**src/rtl/vid2is_format_change_sequencer_pkg.sv**
```systemverilog
// Shared definitions for the Vid2IS format-change sequencer.
//   state_t     : sequencer states
//   SAMPLE_W    : width of committed width/height values
//   LINE_W      : width of a per-field line count
//   sat_inc8    : saturating 8-bit increment used by the change counter
package vid2is_format_change_sequencer_pkg;

  localparam int unsigned SAMPLE_W = 14;
  localparam int unsigned LINE_W   = 13;

  typedef enum logic [2:0] {
    ST_IDLE,
    ST_SETTLE,
    ST_COMMIT,
    ST_REQ,
    ST_LOCKED
  } state_t;

  function automatic logic [7:0] sat_inc8(input logic [7:0] v);
    return (v == 8'hFF) ? v : v + 8'd1;
  endfunction

endpackage

```
**src/rtl/vid2is_format_change_sequencer_if.sv**
```systemverilog
// Control-packet handshake and committed-format bus between the sequencer
// (master) and the downstream control-packet writer (slave).
//   ctrl_req       : request for a control packet (master -> slave)
//   ctrl_ack       : writer accepted the request (slave -> master)
//   fmt_width      : committed active width
//   fmt_height     : committed frame height
//   fmt_interlaced : committed interlace flag
//   format_valid   : committed format is current
interface vid2is_format_change_sequencer_if;
  import vid2is_format_change_sequencer_pkg::*;

  logic                ctrl_req;
  logic                ctrl_ack;
  logic [SAMPLE_W-1:0] fmt_width;
  logic [SAMPLE_W-1:0] fmt_height;
  logic                fmt_interlaced;
  logic                format_valid;

  modport master (
    output ctrl_req, fmt_width, fmt_height, fmt_interlaced, format_valid,
    input  ctrl_ack
  );

  modport slave (
    input  ctrl_req, fmt_width, fmt_height, fmt_interlaced, format_valid,
    output ctrl_ack
  );

endinterface

```
**src/rtl/vid2is_format_change_sequencer_toggle_edge.sv**
```systemverilog
// Toggle-to-pulse converter for the detector's toggle-coded outputs.
//   clk, rst_n : clock, asynchronous active-low reset
//   d          : toggle-coded input
//   toggled    : high while d differs from its registered copy
module vid2is_toggle_edge (
  input  logic clk,
  input  logic rst_n,
  input  logic d,
  output logic toggled
);

  logic q;

  always_ff @(posedge clk or negedge rst_n) begin
    if (!rst_n) q <= 1'b0;
    else        q <= d;
  end

  assign toggled = d ^ q;

endmodule

```
**src/rtl/vid2is_format_change_sequencer.sv**
```systemverilog
// Debounces resolution-detector format changes over STABLE_LINES lines,
// commits a shadow copy of the format and handshakes a control-packet
// request to the packet writer.
//   clk, rst_n           : clock, asynchronous active-low reset
//   enable, vid_locked   : run qualifiers; either low drives toward IDLE
//   start_new_line       : one-cycle line strobe
//   update               : detector toggle, any field changed
//   resolution_change    : detector toggle, resolution changed
//   stable               : detector line-consistency flag
//   resolution_valid     : detector all-fields-valid flag
//   interlaced           : detector interlace flag
//   active_sample_count  : {count[13:0], valid}
//   active_line_count_f0 : {count[12:0], valid}
//   active_line_count_f1 : {count[12:0], valid}
//   ctrl                 : request/ack handshake and committed format
//   change_count         : saturating count of format losses
//   default_width        : constant H_ACTIVE_PIXELS fallback width
module vid2is_format_change_sequencer
  import vid2is_format_change_sequencer_pkg::*;
#(
  parameter int unsigned STABLE_LINES    = 4,
  parameter int unsigned H_ACTIVE_PIXELS = 1920
) (
  input  logic                clk,
  input  logic                rst_n,
  input  logic                enable,
  input  logic                vid_locked,
  input  logic                start_new_line,
  input  logic                update,
  input  logic                resolution_change,
  input  logic                stable,
  input  logic                resolution_valid,
  input  logic                interlaced,
  input  logic [SAMPLE_W:0]   active_sample_count,
  input  logic [LINE_W:0]     active_line_count_f0,
  input  logic [LINE_W:0]     active_line_count_f1,
  vid2is_format_change_sequencer_if.master ctrl,
  output logic [7:0]          change_count,
  output logic [SAMPLE_W-1:0] default_width
);

  localparam logic [7:0] LAST_LINE = 8'(STABLE_LINES - 1);

  state_t              state;
  logic [7:0]          line_cnt;
  logic                pending;
  logic                ctrl_req_q;
  logic [SAMPLE_W-1:0] fmt_width_q;
  logic [SAMPLE_W-1:0] fmt_height_q;
  logic                fmt_interlaced_q;
  logic                format_valid_q;
  logic [7:0]          change_count_q;

  logic                upd_edge;
  logic                res_edge;
  logic                any_edge;
  logic                run;
  logic                fmt_bad;
  logic [SAMPLE_W-1:0] height_sum;

  // Valid bits of the count inputs are redundant with resolution_valid.
  logic unused_valid_bits;
  assign unused_valid_bits = active_sample_count[0] ^ active_line_count_f0[0]
                           ^ active_line_count_f1[0];

  vid2is_toggle_edge u_update_edge (
    .clk     (clk),
    .rst_n   (rst_n),
    .d       (update),
    .toggled (upd_edge)
  );

  vid2is_toggle_edge u_res_edge (
    .clk     (clk),
    .rst_n   (rst_n),
    .d       (resolution_change),
    .toggled (res_edge)
  );

  assign any_edge = upd_edge | res_edge;
  assign run      = enable & vid_locked;
  assign fmt_bad  = ~stable | ~resolution_valid;

  // Frame height: field 0 plus field 1 when interlaced, wrapping at 14 bits.
  always_comb begin
    height_sum = {1'b0, active_line_count_f0[LINE_W:1]};
    if (interlaced) begin
      height_sum = height_sum + {1'b0, active_line_count_f1[LINE_W:1]};
    end
  end

  always_ff @(posedge clk or negedge rst_n) begin
    if (!rst_n) begin
      state            <= ST_IDLE;
      line_cnt         <= '0;
      pending          <= 1'b0;
      ctrl_req_q       <= 1'b0;
      fmt_width_q      <= '0;
      fmt_height_q     <= '0;
      fmt_interlaced_q <= 1'b0;
      format_valid_q   <= 1'b0;
      change_count_q   <= '0;
    end else begin
      unique case (state)
        ST_IDLE: begin
          if (run) begin
            state    <= ST_SETTLE;
            line_cnt <= '0;
            pending  <= 1'b0;
          end
        end

        ST_SETTLE: begin
          if (!run) begin
            state <= ST_IDLE;
          end else if (any_edge || fmt_bad) begin
            // An edge coinciding with a line strobe disqualifies that line.
            line_cnt <= '0;
          end else if (start_new_line) begin
            if (line_cnt == LAST_LINE) state <= ST_COMMIT;
            else                       line_cnt <= line_cnt + 8'd1;
          end
        end

        ST_COMMIT: begin
          fmt_width_q      <= active_sample_count[SAMPLE_W:1];
          fmt_height_q     <= height_sum;
          fmt_interlaced_q <= interlaced;
          if (any_edge) pending <= 1'b1;
          if (run) begin
            state      <= ST_REQ;
            ctrl_req_q <= 1'b1;
          end else begin
            state <= ST_IDLE;
          end
        end

        ST_REQ: begin
          // Changes during the handshake are remembered so LOCKED re-settles.
          if (any_edge) pending <= 1'b1;
          if (ctrl_req_q && ctrl.ctrl_ack) begin
            ctrl_req_q <= 1'b0;
            if (run) begin
              state          <= ST_LOCKED;
              format_valid_q <= 1'b1;
            end else begin
              state <= ST_IDLE;
            end
          end
        end

        ST_LOCKED: begin
          if (!run) begin
            state          <= ST_IDLE;
            format_valid_q <= 1'b0;
            change_count_q <= sat_inc8(change_count_q);
          end else if (res_edge || pending || fmt_bad) begin
            state          <= ST_SETTLE;
            line_cnt       <= '0;
            pending        <= 1'b0;
            format_valid_q <= 1'b0;
            change_count_q <= sat_inc8(change_count_q);
          end
        end

        default: state <= ST_IDLE;
      endcase
    end
  end

  assign ctrl.ctrl_req       = ctrl_req_q;
  assign ctrl.fmt_width      = fmt_width_q;
  assign ctrl.fmt_height     = fmt_height_q;
  assign ctrl.fmt_interlaced = fmt_interlaced_q;
  assign ctrl.format_valid   = format_valid_q;
  assign change_count        = change_count_q;
  assign default_width       = SAMPLE_W'(H_ACTIVE_PIXELS);

endmodule
```
**src/flat_wrapper.sv**
```systemverilog
// flat-port wrapper written by rule: the top's interface ports become plain ports
module vid2is_format_change_sequencer_flat import vid2is_format_change_sequencer_pkg::*;
#(
  parameter int unsigned STABLE_LINES    = 4,
  parameter int unsigned H_ACTIVE_PIXELS = 1920
)
  (clk, rst_n, enable, vid_locked, start_new_line, update, resolution_change, stable, resolution_valid, interlaced, active_sample_count, active_line_count_f0, active_line_count_f1, change_count, default_width, ctrl_ctrl_req, ctrl_fmt_width, ctrl_fmt_height, ctrl_fmt_interlaced, ctrl_format_valid, ctrl_ctrl_ack);
  vid2is_format_change_sequencer_if ctrl_i ();
  input  logic clk;
  input  logic rst_n;
  input  logic enable;
  input  logic vid_locked;
  input  logic start_new_line;
  input  logic update;
  input  logic resolution_change;
  input  logic stable;
  input  logic resolution_valid;
  input  logic interlaced;
  input  logic [SAMPLE_W:0] active_sample_count;
  input  logic [LINE_W:0] active_line_count_f0;
  input  logic [LINE_W:0] active_line_count_f1;
  output logic [7:0] change_count;
  output logic [SAMPLE_W-1:0] default_width;
  output wire logic [$bits(ctrl_i.ctrl_req)-1:0] ctrl_ctrl_req;
  output wire logic [$bits(ctrl_i.fmt_width)-1:0] ctrl_fmt_width;
  output wire logic [$bits(ctrl_i.fmt_height)-1:0] ctrl_fmt_height;
  output wire logic [$bits(ctrl_i.fmt_interlaced)-1:0] ctrl_fmt_interlaced;
  output wire logic [$bits(ctrl_i.format_valid)-1:0] ctrl_format_valid;
  input wire logic [$bits(ctrl_i.ctrl_ack)-1:0] ctrl_ctrl_ack;
  assign ctrl_ctrl_req = ctrl_i.ctrl_req;
  assign ctrl_fmt_width = ctrl_i.fmt_width;
  assign ctrl_fmt_height = ctrl_i.fmt_height;
  assign ctrl_fmt_interlaced = ctrl_i.fmt_interlaced;
  assign ctrl_format_valid = ctrl_i.format_valid;
  assign ctrl_i.ctrl_ack = ctrl_ctrl_ack;
  vid2is_format_change_sequencer #(.STABLE_LINES(STABLE_LINES), .H_ACTIVE_PIXELS(H_ACTIVE_PIXELS)) u_core (.clk(clk), .rst_n(rst_n), .enable(enable), .vid_locked(vid_locked), .start_new_line(start_new_line), .update(update), .resolution_change(resolution_change), .stable(stable), .resolution_valid(resolution_valid), .interlaced(interlaced), .active_sample_count(active_sample_count), .active_line_count_f0(active_line_count_f0), .active_line_count_f1(active_line_count_f1), .ctrl(ctrl_i), .change_count(change_count), .default_width(default_width));
endmodule
```
**config.mk**
```make
export PLATFORM = asap7
export DESIGN_NAME = vid2is_format_change_sequencer_flat
export DESIGN_NICKNAME = d
export VERILOG_FILES = /design/src/rtl/vid2is_format_change_sequencer_pkg.sv /design/src/rtl/vid2is_format_change_sequencer_if.sv /design/src/rtl/vid2is_format_change_sequencer_toggle_edge.sv /design/src/rtl/vid2is_format_change_sequencer.sv /design/src/flat_wrapper.sv
export SDC_FILE = /design/constraint.sdc
export NUM_CORES = 1
export LEC_CHECK = 0
export ABC_AREA = 1
export BUFFER_PORTS_ARGS = -buffer_cell BUFx2_ASAP7_75t_R
export CAP_MARGIN = 20
export CORE_MARGIN = 2
export CORE_UTILIZATION = 35
export CORNER = TC
export CTS_BUF_LIST = BUFx8_ASAP7_75t_R
export CTS_CLUSTER_SIZE = 10
export DETAILED_ROUTE_END_ITERATION = 6
export GPL_TIMING_DRIVEN = 0
export PLACE_DENSITY = 0.67
export SLEW_MARGIN = 25
export SYNTH_ARGS = -nofsm -noshare
export SYNTH_HDL_FRONTEND = slang
export SYNTH_HIERARCHICAL = 1
export SYNTH_MINIMUM_KEEP_SIZE = 0
export SYNTH_SLANG_ARGS = --single-unit
export TNS_END_PERCENT = 50
```
**constraint.sdc**
```tcl
# times in ps, capacitances in fF
create_clock -name clk -period 407 [get_ports clk]
set_clock_uncertainty 20 [all_clocks]
set_input_delay 61.05 -clock clk [delete_from_list [all_inputs] [get_ports clk]]
set_output_delay 61.05 -clock clk [all_outputs]
set_load 10 [all_outputs]
```
==> impl_metrics.yaml, run 1 <==
cts:
  htree_levels: 2
  cts_resized: 0
  clk_pin_slew_ps: 19
  ctsHoldBuffers: 3
  cts_buffers: 5
  cts_max_path_buffers: 2
  cts_setup_buffers: 0
  cts.sinks: 53
  clk_latency_ps: 50
  cts_tree: "done"
  cts_root_buf: "BUFx8"
logic_synthesis:
  ys_seq_area_frac: 0.3450
  syn_inst: 463
  ys_ff_latch: 53
  ys.flop_type: "DFFASRHQNx1"
  syn-cell-area_um2: 58.23
  yosys_warnings: 35
  synth.distinct_cells: 38
  synth-async-reset-ratio: 1.000
  avgSynthCellArea_um2: 0.1258
grt:
  gr-usage-all-layers: 0.05587
  grt_pass1_wl_mm: 2.082
  gr-total-overflow: 0
  grt_max_degree: 23
  grt_pass1_vias: 4269
power_and_ir_drop:
  clkPwrFrac: 0.110
  power_per_cell_area_nw_per_um2: 12580
  power_switching_share: 0.5297
  p_leak_nw: 51.77
  seqPwrFrac: 0.261
  ir_worst_vdd_uv: 3137
  switchingPower_mw: 0.4787
  p_int_mw: 0.4249
  pwr-share-comb: 0.629
timing:
  slew_violations: 0
  tns_ps: 0
  fin_crit_sh: 0.7802
  rsz0062_at_grt: "false"
  maxSlewHeadroom: 0.7352
  tightest_slew_ps: 84.72
  finalHoldViolCount: 0
  timing.fmax_ghz: 3.149
  min_period_ps: 317.5
  setup_viol: 0
setup_path:
  slowest_delay_ps: 64
  worstPathMaxFanout: 10
  cp_cell_sequence: "XNOR2x1, INVx2, AND4x2, AND3x1, OA21x2, NOR2x1, BUFx6f, OAI21x1"
  path_buf_inv: 2
  cp.required_ps: 418
  crit_path_start_kind: "flip-flop"
  cp_slowest_cell: "DFFASRHQNx1"
  crit_arrival_ps: 328
  end_kind: "flip-flop"
  cp_top_family: "simple AND/OR/NAND/NOR gates"
  crit_type: "flip-flop to flip-flop"
placement:
  post-dp-hpwl_mm: 1.106
  place.gp.congestion: 0.5330
  dpl_cell_area_um2: 70.49
  dp_cells: 708
  portBuffers: 86
run_status:
  run_status: "finished clean"
final_layout:
  finalCoreUtilization: 0.4421
  diodes: 0
  synthToLayoutAreaGrowth_pct: 23.31
  final_cells: 719
  final_area_um2: 71.81
  num-nets-final: 679
  drive_gt1_frac: 0.3072
drt:
  ant_nets: 0
  routed-via-count: 4291
  drtIter0Drc: 93
  via_per_inst: 5.968
  dr.pass1.iters: 2
  wire_per_inst_um: 1.793
  wl_mm: 1.289
  drc: 0
die:
  start_util: 0.3586
  io_pins: 107
  die_x_um: 16.90
  die_h_um: 16.90
  placement_rows: 47
  core-area_um2: 162.4
  die_area_um2: 285.5
hold_path:
  hold_class: "input port to flip-flop"
run:
  cap_violations: 0
registers in the layout, indices dropped and copies added, names as in the netlist:
register	count
u_core/u_res_edge/q	1
u_core/ctrl.ctrl_req	1
u_core/state	3
u_core/change_count	8
u_core/line_cnt	8
u_core/ctrl.fmt_width	14
u_core/ctrl.format_valid	1
u_core/ctrl.fmt_height	14
u_core/pending	1
u_core/ctrl.fmt_interlaced	1
u_core/u_update_edge/q	1
metal layers:
layer | track usage | wire length [um] | part of all wire
M7 | 0 | 0 | 0
M6 | 0 | 0 | 0
M5 | 0.02316 | 93 | 0.072
M4 | 0.02245 | 107 | 0.083
M3 | 0.1149 | 621 | 0.48
M2 | 0.1114 | 466 | 0.36
kinds of logic (layout without fill, tap and decap cells):
family,after synthesis,in the layout,share of synthesized area
buf+inv,116,215,0.1089
flops,53,53,0.3450
xor+xnor,27,27,0.07511
fa+ha+maj,2,2,0.005759
simple gates,129,129,0.2153
compound gates,132,132,0.2469
other cells,4,67,0.003005
cell type report:
type | count | area, um^2
Buffer | 30 | 2.508
Clock buffer | 5 | 0.8748
Clock inverter | 3 | 0.2187
Fill cell | 858 | 90.60
Inverter | 86 | 3.835
Multi-Input combinational cell | 290 | 31.62
Sequential cell | 53 | 20.09
Tap cell | 94 | 2.741
Tie cell | 67 | 2.931
Timing Repair Buffer | 91 | 6.984
synth_stat cells, types with 2 or more instances:
| library cell | count | share of area |
|---|---|---|
| AND2x2 | 13 | 0.020 |
| AND3x1 | 25 | 0.038 |
| AND4x1 | 2 | 0.0035 |
| AO21x1 | 39 | 0.059 |
| AO21x2 | 2 | 0.0035 |
| AO22x1 | 2 | 0.0045 |
| AO32x1 | 2 | 0.0040 |
| AOI21x1 | 26 | 0.052 |
| AOI22x1 | 2 | 0.0050 |
| BUFx2 | 24 | 0.030 |
| BUFx3 | 4 | 0.0060 |
| DFFASRHQNx1 | 53 | 0.35 |
| INVx1 | 81 | 0.061 |
| INVx2 | 5 | 0.0050 |
| NAND2x1 | 37 | 0.056 |
| NAND2x2 | 12 | 0.030 |
| NAND3x1 | 3 | 0.0083 |
| NOR2x1 | 26 | 0.039 |
| NOR2x2 | 2 | 0.0050 |
| OA21x2 | 2 | 0.0035 |
| OAI21x1 | 53 | 0.11 |
| OAI22x1 | 3 | 0.0075 |
| OR3x1 | 4 | 0.0060 |
| OR4x1 | 2 | 0.0035 |
| TIEHIx1 | 3 | 0.0023 |
| XNOR2x1 | 2 | 0.0060 |
| XNOR2x2 | 4 | 0.011 |
| XOR2x2 | 20 | 0.055 |
power groups by stage:
stage	combinational, mW	sequential, mW	clock [mW]
after floorplan	0.467	0.236	0
after global placement	0.565	0.239	0
after detailed placement	0.572	0.240	0
after CTS	0.574	0.236	0.102
after global routing	0.594	0.239	0.106
final	0.569	0.236	0.0992
worst register-to-register path: cells and delay by family (launching register included):
| family | cells | stage delay (ps) |
|---|---|---|
| buffers and inverters | 2 | 40 |
| and+or+nand+nor | 3 | 95 |
| AOI/OAI and AO/OA | 2 | 52 |
| DFF | 1 | 64 |
| xor gates and xnor gates | 1 | 27 |
stage by stage:
step	setup WS [ps]	power (mW)	hold WS [ps]
6_report	89.45	0.9036	11.56
5_1_grt	76.19	0.9387	9.391
4_1_cts	90.11	0.9112	9.960
3_5_place_dp	72.34	0.8117	36.94
3_3_place_gp	72.61	0.8040	36.04
2_1_floorplan	102.9	0.7028	19.89
worst paths after layout:
| path | start | endpoint | slack (ps) | cells past startpoint |
|---|---|---|---|---|
| min reg2reg | u_core/pending$_DFFE_PN0P_ | u_core/pending$_DFFE_PN0P_ | 37 | 1 |
| max in group asynchronous | rst_n | u_core/change_count[6]$_DFFE_PN0P_ | 283 | 3 |
| min in group asynchronous | rst_n | u_core/line_cnt[3]$_DFFE_PN0P_ | 13 | 2 |
| max | u_core/u_res_edge/q$_DFF_PN0_ | u_core/line_cnt[4]$_DFFE_PN0P_ | 89 | 8 |
| max reg2reg | u_core/u_res_edge/q$_DFF_PN0_ | u_core/line_cnt[4]$_DFFE_PN0P_ | 89 | 8 |
| min | resolution_change | u_core/u_res_edge/q$_DFF_PN0_ | 12 | 2 |
cells in the final DEF (no fill, tap or decap), types with 2 or more instances in the layout:
cell         instances
INVx2                6
OR3x1                4
OR4x1                2
AO21x1              39
TIELOx1             10
NOR2x2               2
NAND2x2             12
NOR2x1              26
OAI21x1             53
AND4x1               2
BUFx2              113
XNOR2x2              4
BUFx3                4
DFFASRHQNx1         53
AO22x1               2
XOR2x2              20
AO21x2               2
TIEHIx1             57
NAND3x1              3
XNOR2x1              2
AO32x1               2
OA21x2               2
AND3x1              25
AOI22x1              2
BUFx12f              2
OAI22x1              3
AOI21x1             26
NAND2x1             37
INVx1               82
AND2x2              13
BUFx8                5
Note: power is estimated with default switching activity, not from simulation.
==> inputs of run 2 (changes only) <==
Clock period 407 ps to 320 ps, I/O delays scaled along.
==> run 2 against run 1 <==
  * The flow now finishes with violations (negative hold slack)
  * Sequential power up 27%
  * Non-clock buffer count is 7 higher
  * Sequential share of layout area is 0.27 points lower
  * Setup slack worse by 78 ps
  * Global-route usage about the same
  * First-iteration DRC count is 9.7% lower
  * Utilization up 0.43 points
  * Via count is 0.33% higher
  * Maximum frequency is 3.0% higher
  * Worst hold slack lost 12 ps
  * Sequential cell count unchanged
  * Die area unchanged
  * Critical endpoint is now u_core/line_cnt[0]$_DFFE_PN0P_
  * Largest power group unchanged
==> impl_metrics.yaml, run 2 (synthesis gave the netlist of run 1 again) <==
grt:
  gr-total-overflow: 0
  grt_pass1_vias: 4294
  grt_max_degree: 23
  grt_pass1_wl_mm: 2.086
  gr-usage-all-layers: 0.05591
cts:
  cts_root_buf: "BUFx8"
  cts.sinks: 53
  clk_pin_slew_ps: 19
  cts_buffers: 5
  cts_tree: "done"
  htree_levels: 2
  cts_max_path_buffers: 2
  clk_latency_ps: 50
drt:
  routed-via-count: 4305
  dr.pass1.iters: 2
  wire_per_inst_um: 1.798
  drtIter0Drc: 84
  wl_mm: 1.305
  via_per_inst: 5.930
  ant_nets: 0
  drc: 0
placement:
  dp_slack_ps: -1.608
  dp_cells: 708
  portBuffers: 86
  place.gp.congestion: 0.5330
  post-dp-hpwl_mm: 1.106
setup_path:
  end_kind: "flip-flop"
  worstPathMaxFanout: 6
  slowest_delay_ps: 64
  cp_cell_sequence: "XNOR2x1, INVx2, AND4x2, AND3x1, OA21x2, NOR2x2, BUFx6f, NAND2x2, OAI21x1"
  crit_path_start_kind: "flip-flop"
  crit_arrival_ps: 332
  crit_type: "flip-flop to flip-flop"
  cp_slowest_cell: "DFFASRHQNx1"
  cp.required_ps: 344
timing:
  setup_viol: 0
  hold_ws_ps: -0.2127
  setup_ws_ps: 11.73
  timing.fmax_ghz: 3.244
  slew_violations: 0
  rsz0062_at_grt: "false"
  maxSlewHeadroom: 0.7358
  fin_crit_sh: 0.9633
  min_period_ps: 308.3
  finalHoldViolCount: 2
  tightest_slew_ps: 84.55
final_layout:
  synthToLayoutAreaGrowth_pct: 24.51
  num-nets-final: 686
  finalCoreUtilization: 0.4464
  layout_commonest_cell: "BUFx2"
  drive_gt1_frac: 0.3165
  final_cell_mix: "BUFx2 (115), INVx1 (82), TIEHIx1 (57)"
  diodes: 0
  final_cells: 726
die:
  die_area_um2: 285.5
  start_util: 0.3586
  die_x_um: 16.90
  die_h_um: 16.90
  core-area_um2: 162.4
  placement_rows: 47
  io_pins: 107
run_status:
  violations: "negative hold slack"
  run_status: "complete, but fails checks"
power_and_ir_drop:
  power_per_cell_area_nw_per_um2: 16170
  ir_worst_vdd_uv: 3339
  p_leak_nw: 52.71
run:
  cap_violations: 0
hold_path:
  hold_class: "input port to asynchronous set/reset pin"
==> run 2: cell count changes in the layout (fill, tap and decap cells not counted), sizes merged <==
cell	change
BUF	+7
==> run 2: layer usage <==
layer | track usage | vias up | wire length [um]
M1 | - | 1719 | -
M2 | 0.1107 | 2331 | 472
M3 | 0.1157 | 182 | 636
M4 | 0.02258 | 73 | 102
M5 | 0.02316 | 0 | 92
M6 | 0 | 0 | 0
M7 | 0 | - | 0
==> run 2: per-stage QoR <==
stage | TNS (ps) | power [mW] | area [um^2]
detailed placement | -5.002 | 1.032 | 70.49
global route | 0 | 1.218 | 72.51
floorplan | 0 | 0.8938 | 60.99
global placement | -3.841 | 1.023 | 70.00
CTS | 0 | 1.159 | 71.95
finish | 0 | 1.172 | 72.51
==> run 2: power by group <==
group / switching, mW / internal, mW
sequential: 0.0382 / 0.262
clock: 0.0681 / 0.0574
combinational: 0.509 / 0.238
total: 0.615 / 0.557
==> run 2: final timing paths <==
kind                                          startpoint                                    end  slack (ps)  cells after the start
max                        u_core/u_res_edge/q$_DFF_PN0_         u_core/line_cnt[0]$_DFFE_PN0P_          12                      9
min                                                rst_n         u_core/line_cnt[4]$_DFFE_PN0P_        -0.2                      2
max reg2reg                u_core/u_res_edge/q$_DFF_PN0_         u_core/line_cnt[0]$_DFFE_PN0P_          12                      9
min reg2reg                   u_core/pending$_DFFE_PN0P_             u_core/pending$_DFFE_PN0P_          37                      1
max in group asynchronous                          rst_n     u_core/change_count[5]$_DFFE_PN0P_         208                      3
min in group clk                 active_line_count_f0[6]  u_core/ctrl.fmt_height[5]$_DFFE_PN0P_           2                      3
==> run 2: repair_timing <==
action	4_1_cts	5_1_grt
setup buffers	0	4
setup endpoints to repair	0	6
gates resized for setup	0	4
hold buffers	5	0
hold endpoints to repair	16	0
==> run 2: cell type report <==
cell class	instances	area, um^2
flip-flops and latches	53	20.09
repair buffers	98	7.625
fillers	860	89.90
clock inverters	3	0.2187
multi-input cells	290	31.68
inverters	86	3.835
tie cells	67	2.931
well taps	94	2.741
clock buffers	5	0.8748
plain buffers	30	2.508
==> run 2: worst max-delay path, delay by kind of cell (launching register included) <==
kind / cells / cell delay [ps]
compound gates: 2 / 43
xor+xnor: 1 / 27
buf+inv: 2 / 38
flops: 1 / 64
simple gates: 4 / 107
==> inputs of run 3 (changes only) <==
Settings changed: CTS_BUF_LIST BUFx8_ASAP7_75t_R to BUFx4_ASAP7_75t_R, SETUP_SLACK_MARGIN set to 40.0.
==> run 3 against run 2 <==
  * The run now ends clean
  * Global-route usage increased by 0.22 points
  * Total power increased by 0.61%
  * Sequential cell count unchanged
  * Clock-buffer cell count unchanged
  * Clock power decreased by 18%
==> impl_metrics.yaml, run 3 (synthesis gave the netlist of run 1 again) <==
timing:
  slew_violations: 0
  setup_ws_ps: 17.82
  maxSlewHeadroom: 0.7346
  fin_crit_sh: 0.9443
  rsz0062_at_grt: "true"
  min_period_ps: 302.2
  tightest_slew_ps: 84.94
  timing.fmax_ghz: 3.309
  finalHoldViolCount: 0
  hold_ws_ps: 4.422
  setup_viol: 0
  tns_ps: 0
setup_path:
  r2r_setup_slack_ps: 18
  end_kind: "flip-flop"
  crit_start: "u_core/u_res_edge/q$_DFF_PN0_"
  crit_type: "flip-flop to flip-flop"
  worst_setup_path_endpoint: "u_core/line_cnt[0]$_DFFE_PN0P_"
  worst_r2r_path_depth: 9
  worstPathMaxFanout: 5
  rr_endpoint: "u_core/line_cnt[0]$_DFFE_PN0P_"
  crit_path_start_kind: "flip-flop"
  crit_arrival_ps: 338
  cp.required_ps: 356
  r2r_start: "u_core/u_res_edge/q$_DFF_PN0_"
final_layout:
  final_cells: 769
  layout_commonest_cell: "BUFx2"
  final_cell_mix: "BUFx2 (139), INVx1 (78), TIEHIx1 (57)"
  synthToLayoutAreaGrowth_pct: 30.80
  diodes: 0
  finalCoreUtilization: 0.4690
  final_area_um2: 76.17
  num-nets-final: 729
  drive_gt1_frac: 0.3689
placement:
  portBuffers: 86
  dp_cells: 708
  dp_slack_ps: -2.152
  post-dp-hpwl_mm: 1.118
  dpl_cell_area_um2: 70.54
  place.gp.congestion: 0.5422
die:
  die_area_um2: 285.5
  die_x_um: 16.90
  start_util: 0.3586
  die_h_um: 16.90
  placement_rows: 47
  core-area_um2: 162.4
  io_pins: 107
power_and_ir_drop:
  total_power_mw: 1.179
  power_switching_share: 0.5307
  pwr-share-comb: 0.661
  seqPwrFrac: 0.252
  p_int_mw: 0.5534
  clkPwrFrac: 0.087
  ir_worst_vdd_uv: 2931
  p_leak_nw: 57.92
  power_per_cell_area_nw_per_um2: 15480
  switchingPower_mw: 0.6260
cts:
  htree_levels: 2
  cts_max_path_buffers: 2
  cts.sinks: 53
  cts_root_buf: "BUFx4"
  cts_tree: "done"
  clk_pin_slew_ps: 32
  clk_latency_ps: 61
  cts_buffers: 5
drt:
  drtIter0Drc: 68
  via_per_inst: 5.841
  ant_nets: 0
  drc: 0
  routed-via-count: 4492
  wl_mm: 1.357
  dr.pass1.iters: 4
  wire_per_inst_um: 1.765
grt:
  gr-usage-all-layers: 0.05811
  gr-total-overflow: 0
  grtUsagem2: 0.1184
  grt_pass1_wl_mm: 2.168
  grtUsagem3: 0.1230
  grt_busiest_layer: "M3"
  gr-usage-m4: 0.02231
  grt_pass1_vias: 4391
  grt_max_degree: 21
hold_path:
  hold_class: "input port to flip-flop"
run:
  cap_violations: 0
run_status:
  run_status: "finished clean"
==> run 3: timing repair <==
item / in CTS / in global routing
setup endpoints to repair: 45 / 47
hold endpoints to repair: 40 / 1
pin swaps: 9 / 3
cloned: 2 / 0
hold buffers: 33 / 1
resized for setup: 8 / 11
setup buffers: 15 / 2
==> run 3: power groups by stage <==
stage	sequential, mW	combinational, mW	clock [mW]
after detailed placement	0.306	0.728	0
after floorplan	0.300	0.595	0
after CTS	0.297	0.775	0.105
final	0.297	0.780	0.102
after global placement	0.305	0.719	0
after global routing	0.301	0.812	0.110
==> run 3: how the worst min path moves through the flow <==
stage	startpoint	endpoint	slack [ps]	cells after the start
after floorplan	rst_n	u_core/change_count[0]$_DFFE_PN0P_	7	0
after global placement	u_core/pending$_DFFE_PN0P_	u_core/pending$_DFFE_PN0P_	36	1
after detailed placement	u_core/pending$_DFFE_PN0P_	u_core/pending$_DFFE_PN0P_	37	1
after CTS	update	u_core/u_update_edge/q$_DFF_PN0_	1	3
after global routing	active_line_count_f0[11]	u_core/ctrl.fmt_height[10]$_DFFE_PN0P_	3	4
final	active_line_count_f0[12]	u_core/ctrl.fmt_height[11]$_DFFE_PN0P_	4	4
==> run 3: critical path: stages (launching register included) <==
cell	delay (ps)
DFFASRHQNx1	68
XNOR2x1	27
INVx2	12
AND4x2	41
AND3x1	31
OA21x2	28
NOR2x2	16
BUFx6f	27
NAND2x2	13
OAI21x1	11
==> run 3: area by class of cell <==
type	instances	area, um^2
fillers	836	86.24
multi-input cells	290	31.80
flip-flops and latches	53	20.09
repair buffers	141	11.08
inverters	86	3.893
tie cells	67	2.931
well taps	94	2.741
plain buffers	30	2.668
clock buffers	5	0.5103
clock inverters	3	0.4520
==> run 3: metal layers <==
metal	routed length (um)	share of wire
M7	0	0
M3	684	0.50
M6	0	0
M5	69	0.051
M2	489	0.36
M4	113	0.083
